## src/rtl/cla_multiword_sequencer_pkg.sv

```systemverilog
// Shared definitions for the multi-word CLA sequencer: FSM state encoding and slice width.
// Latency: n/a (types and constants only).
// Backpressure: n/a.
package cla_multiword_sequencer_pkg;

    localparam int SLICE_W = 16;

    typedef enum logic [1:0] {
        ST_IDLE = 2'd0,
        ST_RUN  = 2'd1,
        ST_DONE = 2'd2
    } state_t;

endpackage

```

## src/rtl/cla_multiword_sequencer_cla16.sv

```systemverilog
// 16-bit carry-lookahead adder: four 4-bit groups with a second-level group lookahead.
// Latency: purely combinational.
// Backpressure: none (no handshake).
// Ports: a, b (16-bit addends), c_in (carry in) -> s (16-bit sum), c_out (carry out).
module cla_multiword_sequencer_cla16
    import cla_multiword_sequencer_pkg::*;
(
    input  logic [SLICE_W-1:0] a,
    input  logic [SLICE_W-1:0] b,
    input  logic               c_in,
    output logic [SLICE_W-1:0] s,
    output logic               c_out
);

    logic [15:0] g;
    logic [15:0] p;
    logic [15:0] c;
    logic [3:0]  gg;
    logic [3:0]  gp;
    logic [4:0]  gc;

    always_comb begin
        g  = a & b;
        p  = a ^ b;
        c  = '0;
        gg = '0;
        gp = '0;
        gc = '0;

        // Group generate/propagate for each 4-bit nibble.
        for (int j = 0; j < 4; j++) begin
            gp[j] = &p[4*j +: 4];
            gg[j] = g[4*j+3]
                  | (p[4*j+3] & g[4*j+2])
                  | (p[4*j+3] & p[4*j+2] & g[4*j+1])
                  | (p[4*j+3] & p[4*j+2] & p[4*j+1] & g[4*j]);
        end

        // Second-level lookahead: group carries depend only on c_in, gg and gp.
        gc[0] = c_in;
        gc[1] = gg[0] | (gp[0] & c_in);
        gc[2] = gg[1] | (gp[1] & gg[0]) | (gp[1] & gp[0] & c_in);
        gc[3] = gg[2] | (gp[2] & gg[1]) | (gp[2] & gp[1] & gg[0])
              | (gp[2] & gp[1] & gp[0] & c_in);
        gc[4] = gg[3] | (gp[3] & gg[2]) | (gp[3] & gp[2] & gg[1])
              | (gp[3] & gp[2] & gp[1] & gg[0])
              | (gp[3] & gp[2] & gp[1] & gp[0] & c_in);

        // Within a nibble the carry ripples from the group carry-in.
        for (int j = 0; j < 4; j++) begin
            c[4*j] = gc[j];
            for (int k = 1; k < 4; k++) begin
                c[4*j+k] = g[4*j+k-1] | (p[4*j+k-1] & c[4*j+k-1]);
            end
        end

        s     = p ^ c;
        c_out = gc[4];
    end

endmodule

```

## src/rtl/cla_multiword_sequencer.sv

```systemverilog
// Adds/subtracts (16*WORDS)-bit operands by running one 16-bit CLA over the slices, LSB first.
// Latency: accept in cycle 0, out_valid in cycle WORDS+1; issue interval WORDS+2.
// Backpressure: in_ready only in IDLE; result held stable in DONE until out_ready.
// Ports: clk, rst (async, active-high); in_valid/in_ready with sub, a, b sampled at accept;
//        out_valid/out_ready with sum, c_out (carry/no-borrow) and ovf (signed overflow).
module cla_multiword_sequencer
    import cla_multiword_sequencer_pkg::*;
#(
    parameter int WORDS = 4
) (
    input  logic                     clk,
    input  logic                     rst,
    input  logic                     in_valid,
    output logic                     in_ready,
    input  logic                     sub,
    input  logic [SLICE_W*WORDS-1:0] a,
    input  logic [SLICE_W*WORDS-1:0] b,
    output logic                     out_valid,
    input  logic                     out_ready,
    output logic [SLICE_W*WORDS-1:0] sum,
    output logic                     c_out,
    output logic                     ovf
);

    localparam int W     = SLICE_W * WORDS;
    localparam int IDX_W = (WORDS > 1) ? $clog2(WORDS) : 1;

    state_t             state_q, state_d;
    logic [IDX_W-1:0]   idx_q, idx_d;
    logic               carry_q, carry_d;
    logic [W-1:0]       a_q, a_d;
    logic [W-1:0]       b_q, b_d;
    logic [W-1:0]       sum_q, sum_d;
    logic               c_out_q, c_out_d;
    logic               ovf_q, ovf_d;

    logic [SLICE_W-1:0] slice_a;
    logic [SLICE_W-1:0] slice_b;
    logic [SLICE_W-1:0] slice_s;
    logic               slice_co;

    // Current slice of each operand register, selected by idx.
    always_comb begin
        slice_a = '0;
        slice_b = '0;
        for (int k = 0; k < WORDS; k++) begin
            if (idx_q == IDX_W'(k)) begin
                slice_a = a_q[k*SLICE_W +: SLICE_W];
                slice_b = b_q[k*SLICE_W +: SLICE_W];
            end
        end
    end

    cla_multiword_sequencer_cla16 u_cla16 (
        .a     (slice_a),
        .b     (slice_b),
        .c_in  (carry_q),
        .s     (slice_s),
        .c_out (slice_co)
    );

    always_comb begin
        state_d = state_q;
        idx_d   = idx_q;
        carry_d = carry_q;
        a_d     = a_q;
        b_d     = b_q;
        sum_d   = sum_q;
        c_out_d = c_out_q;
        ovf_d   = ovf_q;

        unique case (state_q)
            ST_IDLE: begin
                if (in_valid) begin
                    // Subtraction is A + ~B + 1: invert B once and seed the carry.
                    a_d     = a;
                    b_d     = sub ? ~b : b;
                    carry_d = sub;
                    idx_d   = '0;
                    state_d = ST_RUN;
                end
            end
            ST_RUN: begin
                for (int k = 0; k < WORDS; k++) begin
                    if (idx_q == IDX_W'(k)) begin
                        sum_d[k*SLICE_W +: SLICE_W] = slice_s;
                    end
                end
                carry_d = slice_co;
                if (idx_q == IDX_W'(WORDS - 1)) begin
                    c_out_d = slice_co;
                    // Overflow: same-sign operands (after B inversion) giving a different-sign result.
                    ovf_d   = (a_q[W-1] == b_q[W-1]) && (slice_s[SLICE_W-1] != a_q[W-1]);
                    state_d = ST_DONE;
                end else begin
                    idx_d = idx_q + IDX_W'(1);
                end
            end
            ST_DONE: begin
                if (out_ready) begin
                    state_d = ST_IDLE;
                end
            end
            default: begin
                state_d = ST_IDLE;
            end
        endcase
    end

    always_ff @(posedge clk or posedge rst) begin
        if (rst) begin
            state_q <= ST_IDLE;
            idx_q   <= '0;
            carry_q <= 1'b0;
            a_q     <= '0;
            b_q     <= '0;
            sum_q   <= '0;
            c_out_q <= 1'b0;
            ovf_q   <= 1'b0;
        end else begin
            state_q <= state_d;
            idx_q   <= idx_d;
            carry_q <= carry_d;
            a_q     <= a_d;
            b_q     <= b_d;
            sum_q   <= sum_d;
            c_out_q <= c_out_d;
            ovf_q   <= ovf_d;
        end
    end

    assign in_ready  = (state_q == ST_IDLE);
    assign out_valid = (state_q == ST_DONE);
    assign sum       = sum_q;
    assign c_out     = c_out_q;
    assign ovf       = ovf_q;

endmodule

```

## config.mk

```make
export PLATFORM = ihp-sg13g2
export DESIGN_NAME = cla_multiword_sequencer
export DESIGN_NICKNAME = d
export VERILOG_FILES = /design/src/rtl/cla_multiword_sequencer_pkg.sv /design/src/rtl/cla_multiword_sequencer_cla16.sv /design/src/rtl/cla_multiword_sequencer.sv
export SDC_FILE = /design/constraint.sdc
export NUM_CORES = 1
export LEC_CHECK = 0
export BUFFER_PORTS_ARGS = -buffer_cell sg13g2_buf_2
export CAP_MARGIN = 0
export CORE_MARGIN = 30
export CORE_UTILIZATION = 40
export CTS_CLUSTER_SIZE = 8
export DETAILED_ROUTE_END_ITERATION = 7
export PLACE_DENSITY = 0.61
export SLEW_MARGIN = 25
export SYNTH_ARGS = -nofsm -noshare
export SYNTH_HDL_FRONTEND = slang
export SYNTH_SLANG_ARGS = --single-unit
```

## constraint.sdc

```tcl
create_clock -name clk -period 12.2 [get_ports clk]
set_input_delay 2.44 -clock clk [delete_from_list [all_inputs] [get_ports clk]]
set_output_delay 2.44 -clock clk [all_outputs]
set_load 0.02 [all_outputs]
```

# Word level (Yosys, flattened, before mapping)
# Index checks and enable logic that the tools add are counted.
# word_totals
regBits	199
out_inout_bits	68
# classes
add_sub_neg	1
n_eq_ne	11
n_mux	18
n_bitwise	86
reduce_logical	16
# ops
op	n
two-way mux 16 bit	8
two-way mux 64 bit	1
NOT 64 bit	1
bitwise AND 1 bit	48
bitwise OR 1 bit	34
XOR 16 bit	2
bitwise AND 16 bit	1
AND reduction 4 bit	4
AND reduction 2 bit	6
two-way mux 2 bit	5
equality test 2 bit (second input constant)	3
!= test 2 bit (second input constant)	3
case mux 2 bit (3 select lines)	1
AND reduction 3 bit	2
equality test 2 x 1 -> 1 bit (second input constant)	2
zero test 2 bit	2
case mux 2 bit (2 select lines)	1
adder 2 x 1 -> 2 bit (second input constant)	1
!= test 2 x 1 -> 1 bit (second input constant)	1
case mux 1 bit (2 select lines)	1
nonzero test 2 bit	1
equality test 1 bit	1
logical AND 1 bit	1
two-way mux 1 bit	1
!= test 1 bit	1

# Logic depth before layout (Yosys ltp)
# Gate-level depths: netlist of the first run.
# logic_depth
depth_word	23
ltp_mapped	14

# Modules after synthesis
# From an unflattened synthesis of the first run, not the netlist that was laid out.
# unflattened
cells_unflattened	701
hier_area_um2	18182.0
# modules_own_cells
mod	n_inst	cells_per_inst	area_per_inst_um2	seq_area_each_um2
cla_multiword_sequencer	1	559	16716.0	9748.8
cla_multiword_sequencer_cla16	1	142	1465.9	0.0

# Worst setup path before layout of the first run
# OpenSTA, ideal clock, no wires.
# synth_timing
path_kind	input -> register
startpoint	in in_valid
endpoint	reg a_q[63]
arrival_ns	3.141
slack_ns	8.937
path_stages	5
n_path_buf	2
cell_sequence	nand2_1 > nor2_1 > buf_1 > buf_1 > mux2_1
# synth_via
elab_chain_cells	1
# synth_rtl
item	line_no	source
start: declaration	cla_multiword_sequencer.sv:13	input logic in_valid,
AND reduction 2 bit (no source line)	-	
end signal: assignment	cla_multiword_sequencer.sv:115	a_q <= '0;
end signal: assignment	cla_multiword_sequencer.sv:124	a_q <= a_d;
end: declaration	cla_multiword_sequencer.sv:31	logic [W-1:0] a_q, a_d;
# Every way passes these cells.
# A chain may end at the register's enable or synchronous reset.

# Worst setup path after layout of the first run
# layout_timing
startpoint	in in_valid
endpoint	reg b_q[60]
# layout_via
elab_chain_cells	1
# layout_rtl
item	line_no	source
AND reduction 2 bit (no source line)	-	
end signal: assignment	cla_multiword_sequencer.sv:116	b_q <= '0;
end signal: assignment	cla_multiword_sequencer.sv:125	b_q <= b_d;
end: declaration	cla_multiword_sequencer.sv:32	logic [W-1:0] b_q, b_d;
# Every way passes these cells.

==> results.py, run 1 <==
metrics = {
    "worst_setup_path": {
        "timing.rr.start": "idx_q[0]",
        "crit_path_top_delay_cell": "buf_1",
        "cp_common_cell": "buf_1",
        "cp.required_ns": 12.44,
        "cp.arrival_ns": 3.99,
        "crit_chain": "buf_2 > nand2_1 > nor2_1 > buf_1 > buf_1 > buf_1 > buf_1 > buf_1 > buf_1 > buf_1 > nor2_1 > a21oi_1",
        "cp_max_fo": 8,
        "startpoint": "in_valid",
        "worstSetupStartpointType": "input port",
        "crit_type": "input port to flip-flop",
        "critPathCaptureType": "flip-flop",
        "max_stage_delay_ns": 0.19,
    },
    "logic_synthesis": {
        "syn_area_mm2": 0.0175,
        "synth_seq_cells": 199,
        "synth_top_area_cell": "dfrbpq_1",
        "syn_inst": 775,
        "synth_area_leaders": "dfrbpq_1, mux2_1, xnor2_1",
        "yosysMostFrequentCell": "dfrbpq_1",
        "avgSynthCellArea_um2": 22.6,
        "synth_cell_type_count": 31,
        "yosysWarnings": 1,
        "synth_commonest_cells": "dfrbpq_1, mux2_1, nor2_1",
        "yosysSeqAreaShare_pct": 55.8,
        "synthFlopType": "dfrbpq_1",
        "synth_top_area_share_pct": 55.8,
        "synthesis.nets": 908,
    },
    "die": {
        "start_util_pct": 40.3,
        "num_rows": 55,
        "core_mm2": 0.0434,
        "taps": 0,
        "die-area_mm2": 0.0724,
        "die_w_um": 269,
        "die_h_um": 269,
        "ios": 201,
    },
    "detailed_routing": {
        "postRouteAntennaNets": 0,
        "dr_wl_metal4_um": 70,
        "wl_per_cell_um": 34.0,
        "drt_iter0_drc": 180,
        "drt-metal2-wl_mm": 18.0,
        "drcViolationCount": 0,
        "dr.pass1.iters": 4,
        "avgViaCountPerCell": 5.91,
        "routed_wl_mm": 36.3,
        "wl_metal3_mm": 18.3,
        "via_count": 6311,
    },
    "global_route": {
        "grt_use_total_pct": 6.59,
        "grt_max_degree": 17,
        "grt-ovfl-total": 0,
        "grt_pass1_wl_mm": 53.6,
        "grt_pass1_vias": 7268,
        "antenna_found_initial": 0,
    },
    "run_status": {
        "violations": "max-fanout violations",
        "status": "complete, but fails checks",
    },
    "cells_and_area": {
        "areaGrowthSynthToFinish_pct": 20.0,
        "seq_area_mm2": 0.00975,
        "nFillCells": 2465,
        "finish.instance_area_mm2": 0.0210,
        "finalNetCount": 1195,
        "multi_input_area_mm2": 0.00714,
        "drive_gt1_share_pct": 23.9,
        "antenna_cells": 0,
    },
    "clocking": {
        "clock-sinks": 199,
        "cts_max_level": 5,
        "clkLatencyLatePin_ns": 0.38,
        "cts_resized": 0,
        "clockBufferDepth": 3,
        "cts_tree": "built",
        "root_buffer": "buf_8",
        "hold_buffers": 0,
        "cts-buffers-inserted": 49,
        "postCtsSetupBuffers": 0,
        "clk_pin_slew_ns": 0.03,
    },
    "sta": {
        "fin_tns_setup_ns": 0,
        "clock_skew_ns": 0.0113,
        "setup_viol_count_final": 0,
        "relSlewSlack_pct": 78.3,
        "finalMaxSlewViolations": 0,
        "min_period_ns": 3.75,
        "clock.fmax_ghz": 0.267,
        "worstMarginPinSlew_ns": 0.544,
        "drv_fanout": 1,
        "setup_ws_ns": 8.45,
        "min_period_over_period_pct": 30.7,
        "rsz0062_at_grt": "no",
        "hold_viol_final": 0,
    },
    "placed_design": {
        "placed_area_mm2": 0.0194,
        "dp_hpwl_mm": 29.5,
        "gp_congestion": 0.555,
        "port_buffers": 200,
        "pre_cts_ws_ns": 8.10,
    },
    "run": {
        "max_cap_viol_count": 0,
    },
    "hold_path": {
        "min_path_type": "flip-flop to flip-flop",
        "min-delay-start": "b_q[36]",
    },
}
-- flip-flops by register name (all words and copies together), names as in the netlist --
register / cells
c_out: 1
carry_q: 1
a_q: 64
idx_q: 2
sum: 64
b_q: 64
state_q: 2
ovf: 1
-- final cells by class --
class                      count  share of cell area (%)
inverter                      14                   0.363
timing repair buffer         289                    11.7
clock buffer                  49                    7.17
sequential                   199                    46.5
clock inverter                 7                   0.182
multi-input combinational    509                    34.1
-- layout by cell type, fill, tap and decap left out, types with 2 or more instances in the layout --
cell type	n
inv_1	21
o21ai_1	17
or3_1	2
dfrbpq_1	199
mux2_1	128
nand3_1	6
mux4_1	32
nand2b_1	3
or2_1	5
a21oi_1	85
a21oi_2	3
buf_1	89
xor2_1	9
nand2_1	15
a221oi_1	6
nor2_1	90
buf_16	16
buf_2	200
buf_8	33
xnor2_1	86
nor3_1	4
and2_1	6
a21o_1	5
-- metrics by stage --
step                hold slack, ns  std cells  util [%]
CTS                          0.303       1067      48.3
detailed placement           0.293       1011      44.7
floorplan                    0.281        775         -
global placement             0.293       1011      44.7
global route                 0.312       1067      48.3
finish                       0.301       1067      48.3
-- critical path, delay by kind of cell --
kind	cells	cell delay [ns]
AND/OR/NAND/NOR	3	0.26
AO/OA/AOI/OAI	1	0.07
buffers and inverters	8	1.22
-- final timing paths --
check	endpoint	cells past startpoint	slack, ns
min	b_q[36]	2	0.30
max reg2reg	sum[46]	13	8.98
min in group asynchronous	sum[41]	2	2.43
max in group asynchronous	b_q[1]	7	8.59
min reg2reg	b_q[36]	2	0.30
max	b_q[60]	12	8.45
-- layer usage --
metal	part of all wire, %	track usage, %
Metal2	49	14.4
Metal3	50	12.1
Metal4	0.19	0
Metal5	0	0
-- cell families after synthesis --
family	after synthesis	share of synthesized area, %
AO/OA/AOI/OAI	117	6.47
XOR/XNOR	95	7.89
buffers and inverters	67	3.38
flip-flops	199	55.8
multiplexers	161	20.4
AND/OR/NAND/NOR	136	6.11
Power of run 1 is left out: the tool's default activity adds up to more than one toggle a clock period on the data nets, which glitch-free logic cannot reach.
==> run 2: changes to the inputs <==
Clock period 12.2 ns to 3.6 ns, I/O delays scaled along.
==> results.py, run 2 (same netlist as run 1, synthesis figures left out) <==
metrics = {
    "clocking": {
        "cts_resized": 0,
        "hold_buffers": 0,
        "cts_tree": "built",
        "root_buffer": "buf_8",
        "clk_pin_slew_ns": 0.03,
        "clock-sinks": 199,
        "clockBufferDepth": 3,
        "clkLatencyLatePin_ns": 0.39,
        "cts_max_level": 5,
        "postCtsSetupBuffers": 0,
        "cts-buffers-inserted": 49,
    },
    "die": {
        "num_rows": 55,
        "core_mm2": 0.0434,
        "die-area_mm2": 0.0724,
        "die_w_um": 269,
        "ios": 201,
        "die_h_um": 269,
        "start_util_pct": 40.3,
        "taps": 0,
    },
    "placed_design": {
        "gp_congestion": 0.560,
        "port_buffers": 200,
        "dp_hpwl_mm": 30.7,
    },
    "run": {
        "max_cap_viol_count": 0,
    },
    "global_route": {
        "grt-ovfl-total": 0,
        "grt_pass1_wl_mm": 55.3,
        "grt_pass1_vias": 7286,
        "grt_max_degree": 17,
        "antenna_found_initial": 0,
        "grt_use_total_pct": 6.87,
    },
    "worst_setup_path": {
        "cp_max_fo": 8,
        "worstSetupStartpointType": "flip-flop",
        "cp_top_family": "compound AO/OA/AOI/OAI gates",
        "worst-path-buf-inv": 2,
        "crit_chain": "buf_4 > buf_1 > mux4_1 > o21ai_1 > nand3_1 > a221oi_1 > o21ai_1 > a221oi_1 > o21ai_1 > nand3_1 > a21oi_2 > xnor2_1 > mux2_1",
        "cp_common_cell": "o21ai_1",
        "max_stage_delay_ns": 0.46,
        "critPathCaptureType": "flip-flop",
        "crit_path_top_delay_cell": "a221oi_1",
        "crit_type": "flip-flop to flip-flop",
        "cp.arrival_ns": 3.18,
        "cp.required_ns": 3.87,
    },
    "sta": {
        "min_period_over_period_pct": 81.1,
        "setup_viol_count_final": 0,
        "relSlewSlack_pct": 68.8,
        "clock.fmax_ghz": 0.343,
        "finalMaxSlewViolations": 0,
        "clock_skew_ns": 0.0235,
        "holdWs_ns": 0.298,
        "fin_tns_setup_ns": 0,
        "hold_viol_final": 0,
        "rsz0062_at_grt": "no",
        "worstMarginPinSlew_ns": 0.782,
        "min_period_ns": 2.92,
        "drv_fanout": 1,
    },
    "detailed_routing": {
        "via_count": 6483,
        "routed_wl_mm": 37.9,
        "drt_iter0_drc": 212,
        "drcViolationCount": 0,
        "wl_per_cell_um": 35.4,
        "dr.pass1.iters": 6,
        "postRouteAntennaNets": 0,
        "avgViaCountPerCell": 6.05,
    },
    "cells_and_area": {
        "antenna_cells": 0,
        "areaGrowthSynthToFinish_pct": 20.2,
        "final_cell_mix": "buf_2, dfrbpq_1, mux2_1",
        "final_common_cell": "buf_2",
        "finalNetCount": 1199,
        "drive_gt1_share_pct": 24.1,
        "nFillCells": 2432,
    },
    "hold_path": {
        "min_path_type": "flip-flop to flip-flop",
    },
    "run_status": {
        "status": "complete, but fails checks",
        "violations": "max-fanout violations",
    },
}
run 2: changes by cell type in the layout (fill, tap and decap cells not counted):
cell | previous run | this run
inv_1 | 21 | 20
inv_2 | 0 | 1
buf_4 | 0 | 1
buf_1 | 89 | 91
buf_2 | 200 | 201
run 2: final cells by class:
class,count,area (µm²),area share [%]
inverters,14,78.0,0.371
multi-input cells,509,7140,34.0
clock buffers,49,1500,7.16
repair buffers,293,2500,11.9
clock inverters,7,38.1,0.181
flip-flops and latches,199,9750,46.4
run 2: path summary, 6_finish.rpt:
check / from / to / slack (ns) / depth (start not counted)
max: idx_q[0] / sum[30] / 0.68 / 13
min: c_out / c_out / 0.30 / 2
max reg2reg: idx_q[0] / sum[30] / 0.68 / 13
min reg2reg: c_out / c_out / 0.30 / 2
max in group asynchronous: rst / a_q[35] / 2.06 / 6
min in group asynchronous: rst / ovf / 0.77 / 3
run 2: tightest hold or removal path: stages (launching register included):
cell and delay [ns]:
dfrbpq_1 0.18, inv_1 0.03, a22oi_1 0.05
run 2: layer usage:
layer | vias to the layer above | global-route usage (%) | part of all wire, % | wire [µm]
Metal4 | 4 | 0 | 0.40 | 150
Metal5 | - | 0 | 0.011 | 4
Metal1 | 3484 | - | - | -
Metal2 | 2947 | 14.7 | 48 | 18100
Metal3 | 48 | 12.9 | 52 | 19600
run 2: stage by stage:
stage | cells | cell area (µm²) | utilization (%) | setup slack, ns
2_1_floorplan | 775 | 17500 | - | 0.959
3_3_place_gp | 1015 | 19500 | 44.8 | 0.775
3_5_place_dp | 1015 | 19500 | 44.8 | 0.658
4_1_cts | 1071 | 21000 | 48.4 | 0.645
5_1_grt | 1071 | 21000 | 48.4 | 0.418
6_report | 1071 | 21000 | 48.4 | 0.682
Power of run 2 is left out for the same reason.
==> run 3: changes to the inputs <==
Settings changed: PLACE_DENSITY 0.61 to 0.63.
Clock period 3.6 ns to 2.6 ns, I/O delays scaled along.
==> results.py, run 3 (same netlist as run 1, synthesis figures left out) <==
metrics = {
    "die": {
        "die_w_um": 269,
        "num_rows": 55,
        "ios": 201,
        "start_util_pct": 40.3,
        "core_mm2": 0.0434,
        "taps": 0,
        "die_h_um": 269,
        "die-area_mm2": 0.0724,
    },
    "worst_setup_path": {
        "crit_chain": "buf_1 > mux4_1 > xor2_1 > nand3_1 > o21ai_1 > a221oi_1 > o21ai_1 > nand3_1 > a21oi_2 > xnor2_1 > mux2_1",
        "cp_max_fo": 8,
        "worst-path-buf-inv": 1,
        "critPathCaptureType": "flip-flop",
        "crit_type": "flip-flop to flip-flop",
        "max_stage_delay_ns": 0.27,
        "cp.arrival_ns": 2.64,
        "cp_top_family": "compound AO/OA/AOI/OAI gates",
        "crit_path_top_delay_cell": "o21ai_1",
        "worstSetupStartpointType": "flip-flop",
        "cp.required_ns": 2.85,
    },
    "detailed_routing": {
        "drt_iter0_drc": 213,
        "avgViaCountPerCell": 6.08,
        "routed_wl_mm": 38.0,
        "wl_per_cell_um": 35.3,
        "dr.pass1.iters": 4,
        "postRouteAntennaNets": 0,
        "via_count": 6546,
        "drcViolationCount": 0,
    },
    "cells_and_area": {
        "finalNetCount": 1205,
        "drive_gt1_share_pct": 25.3,
        "final_cell_mix": "buf_2, dfrbpq_1, mux2_1",
        "final_util_pct": 48.6,
        "final_common_cell": "buf_2",
        "antenna_cells": 0,
        "areaGrowthSynthToFinish_pct": 20.7,
    },
    "sta": {
        "min_period_ns": 2.39,
        "finalMaxSlewViolations": 0,
        "rsz0062_at_grt": "no",
        "drv_fanout": 1,
        "min_period_over_period_pct": 91.9,
        "hold_viol_final": 0,
        "relSlewSlack_pct": 83.0,
        "worstMarginPinSlew_ns": 0.425,
        "setup_viol_count_final": 0,
        "clock_skew_ns": 0.0105,
        "fin_tns_setup_ns": 0,
        "clock.fmax_ghz": 0.419,
    },
    "run": {
        "max_cap_viol_count": 0,
    },
    "placed_design": {
        "port_buffers": 200,
        "dp_hpwl_mm": 31.1,
        "gp_congestion": 0.568,
    },
    "clocking": {
        "root_buffer": "buf_8",
        "clk_pin_slew_ns": 0.03,
        "cts_tree": "built",
        "clock-sinks": 199,
        "clockBufferDepth": 3,
        "cts-buffers-inserted": 49,
        "cts_max_level": 5,
        "clkLatencyLatePin_ns": 0.38,
        "hold_buffers": 0,
    },
    "global_route": {
        "grt_max_degree": 17,
        "grt_use_total_pct": 6.90,
        "grt_pass1_vias": 7273,
        "grt_pass1_wl_mm": 55.5,
        "grt-ovfl-total": 0,
        "antenna_found_initial": 0,
    },
    "run_status": {
        "violations": "max-fanout violations",
        "status": "complete, but fails checks",
    },
    "hold_path": {
        "min_path_type": "flip-flop to flip-flop",
    },
}
[run 3: cell types whose count changed in the layout (fill, tap and decap cells not counted)]
cell,change
buf_8,+2
dfrbpq_1,-1
buf_2,+13
buf_1,-8
buf_4,-1
dfrbpq_2,+1
[run 3: metrics by stage]
step                      hold slack, ns  setup slack, ns  cells  instance area, µm²
final                              0.301            0.211   1077               21100
after global routing               0.284          0.00878   1077               21100
after CTS                          0.305            0.124   1076               21100
after detailed placement           0.294            0.144   1020               19500
after global placement             0.292            0.196   1020               19500
after floorplan                    0.281            0.159    775               17500
[run 3: path summary, 6_finish.rpt]
| path | cells after the start | from | endpoint | slack, ns |
|---|---|---|---|---|
| min in group asynchronous | 2 | rst | a_q[38] | 0.44 |
| max in group asynchronous | 5 | rst | b_q[11] | 1.46 |
| worst min register to register | 2 | b_q[15] | b_q[15] | 0.30 |
| worst max-delay path | 11 | idx_q[1] | sum[62] | 0.21 |
| worst min-delay path | 2 | b_q[15] | b_q[15] | 0.30 |
| worst max register to register | 11 | idx_q[1] | sum[62] | 0.21 |
[run 3: final cells by class]
cell class                      instances  area [µm²]
Clock buffer                           49        1500
Clock inverter                          7        38.1
Fill cell                            2435       22300
Inverter                               14        78.0
Multi-Input combinational cell        509        7140
Sequential cell                       199        9750
Timing Repair Buffer                  299        2590
[run 3: layer usage]
metal	wire, µm	global-route usage, %
Metal2	18300	15.1
Metal3	19400	12.7
Metal4	286	0
Metal5	0	0
[run 3: repair_timing]
| action | 4_1_cts | 5_1_grt |
|---|---|---|
| endpoints found under the hold margin | 0 | 0 |
| gates resized for setup | 0 | 4 |
| setup endpoints to repair | 0 | 17 |
| setup buffers | 0 | 1 |
[run 3: worst register-to-register path: cells and delay by family (launching register included)]
kind            cells  stage delay, ns
compound gates      4            0.72
xor+xnor            2            0.34
buf+inv             1            0.24
flops               1            0.26
mux                 2            0.38
simple gates        2            0.33
Power of run 3 is left out for the same reason.
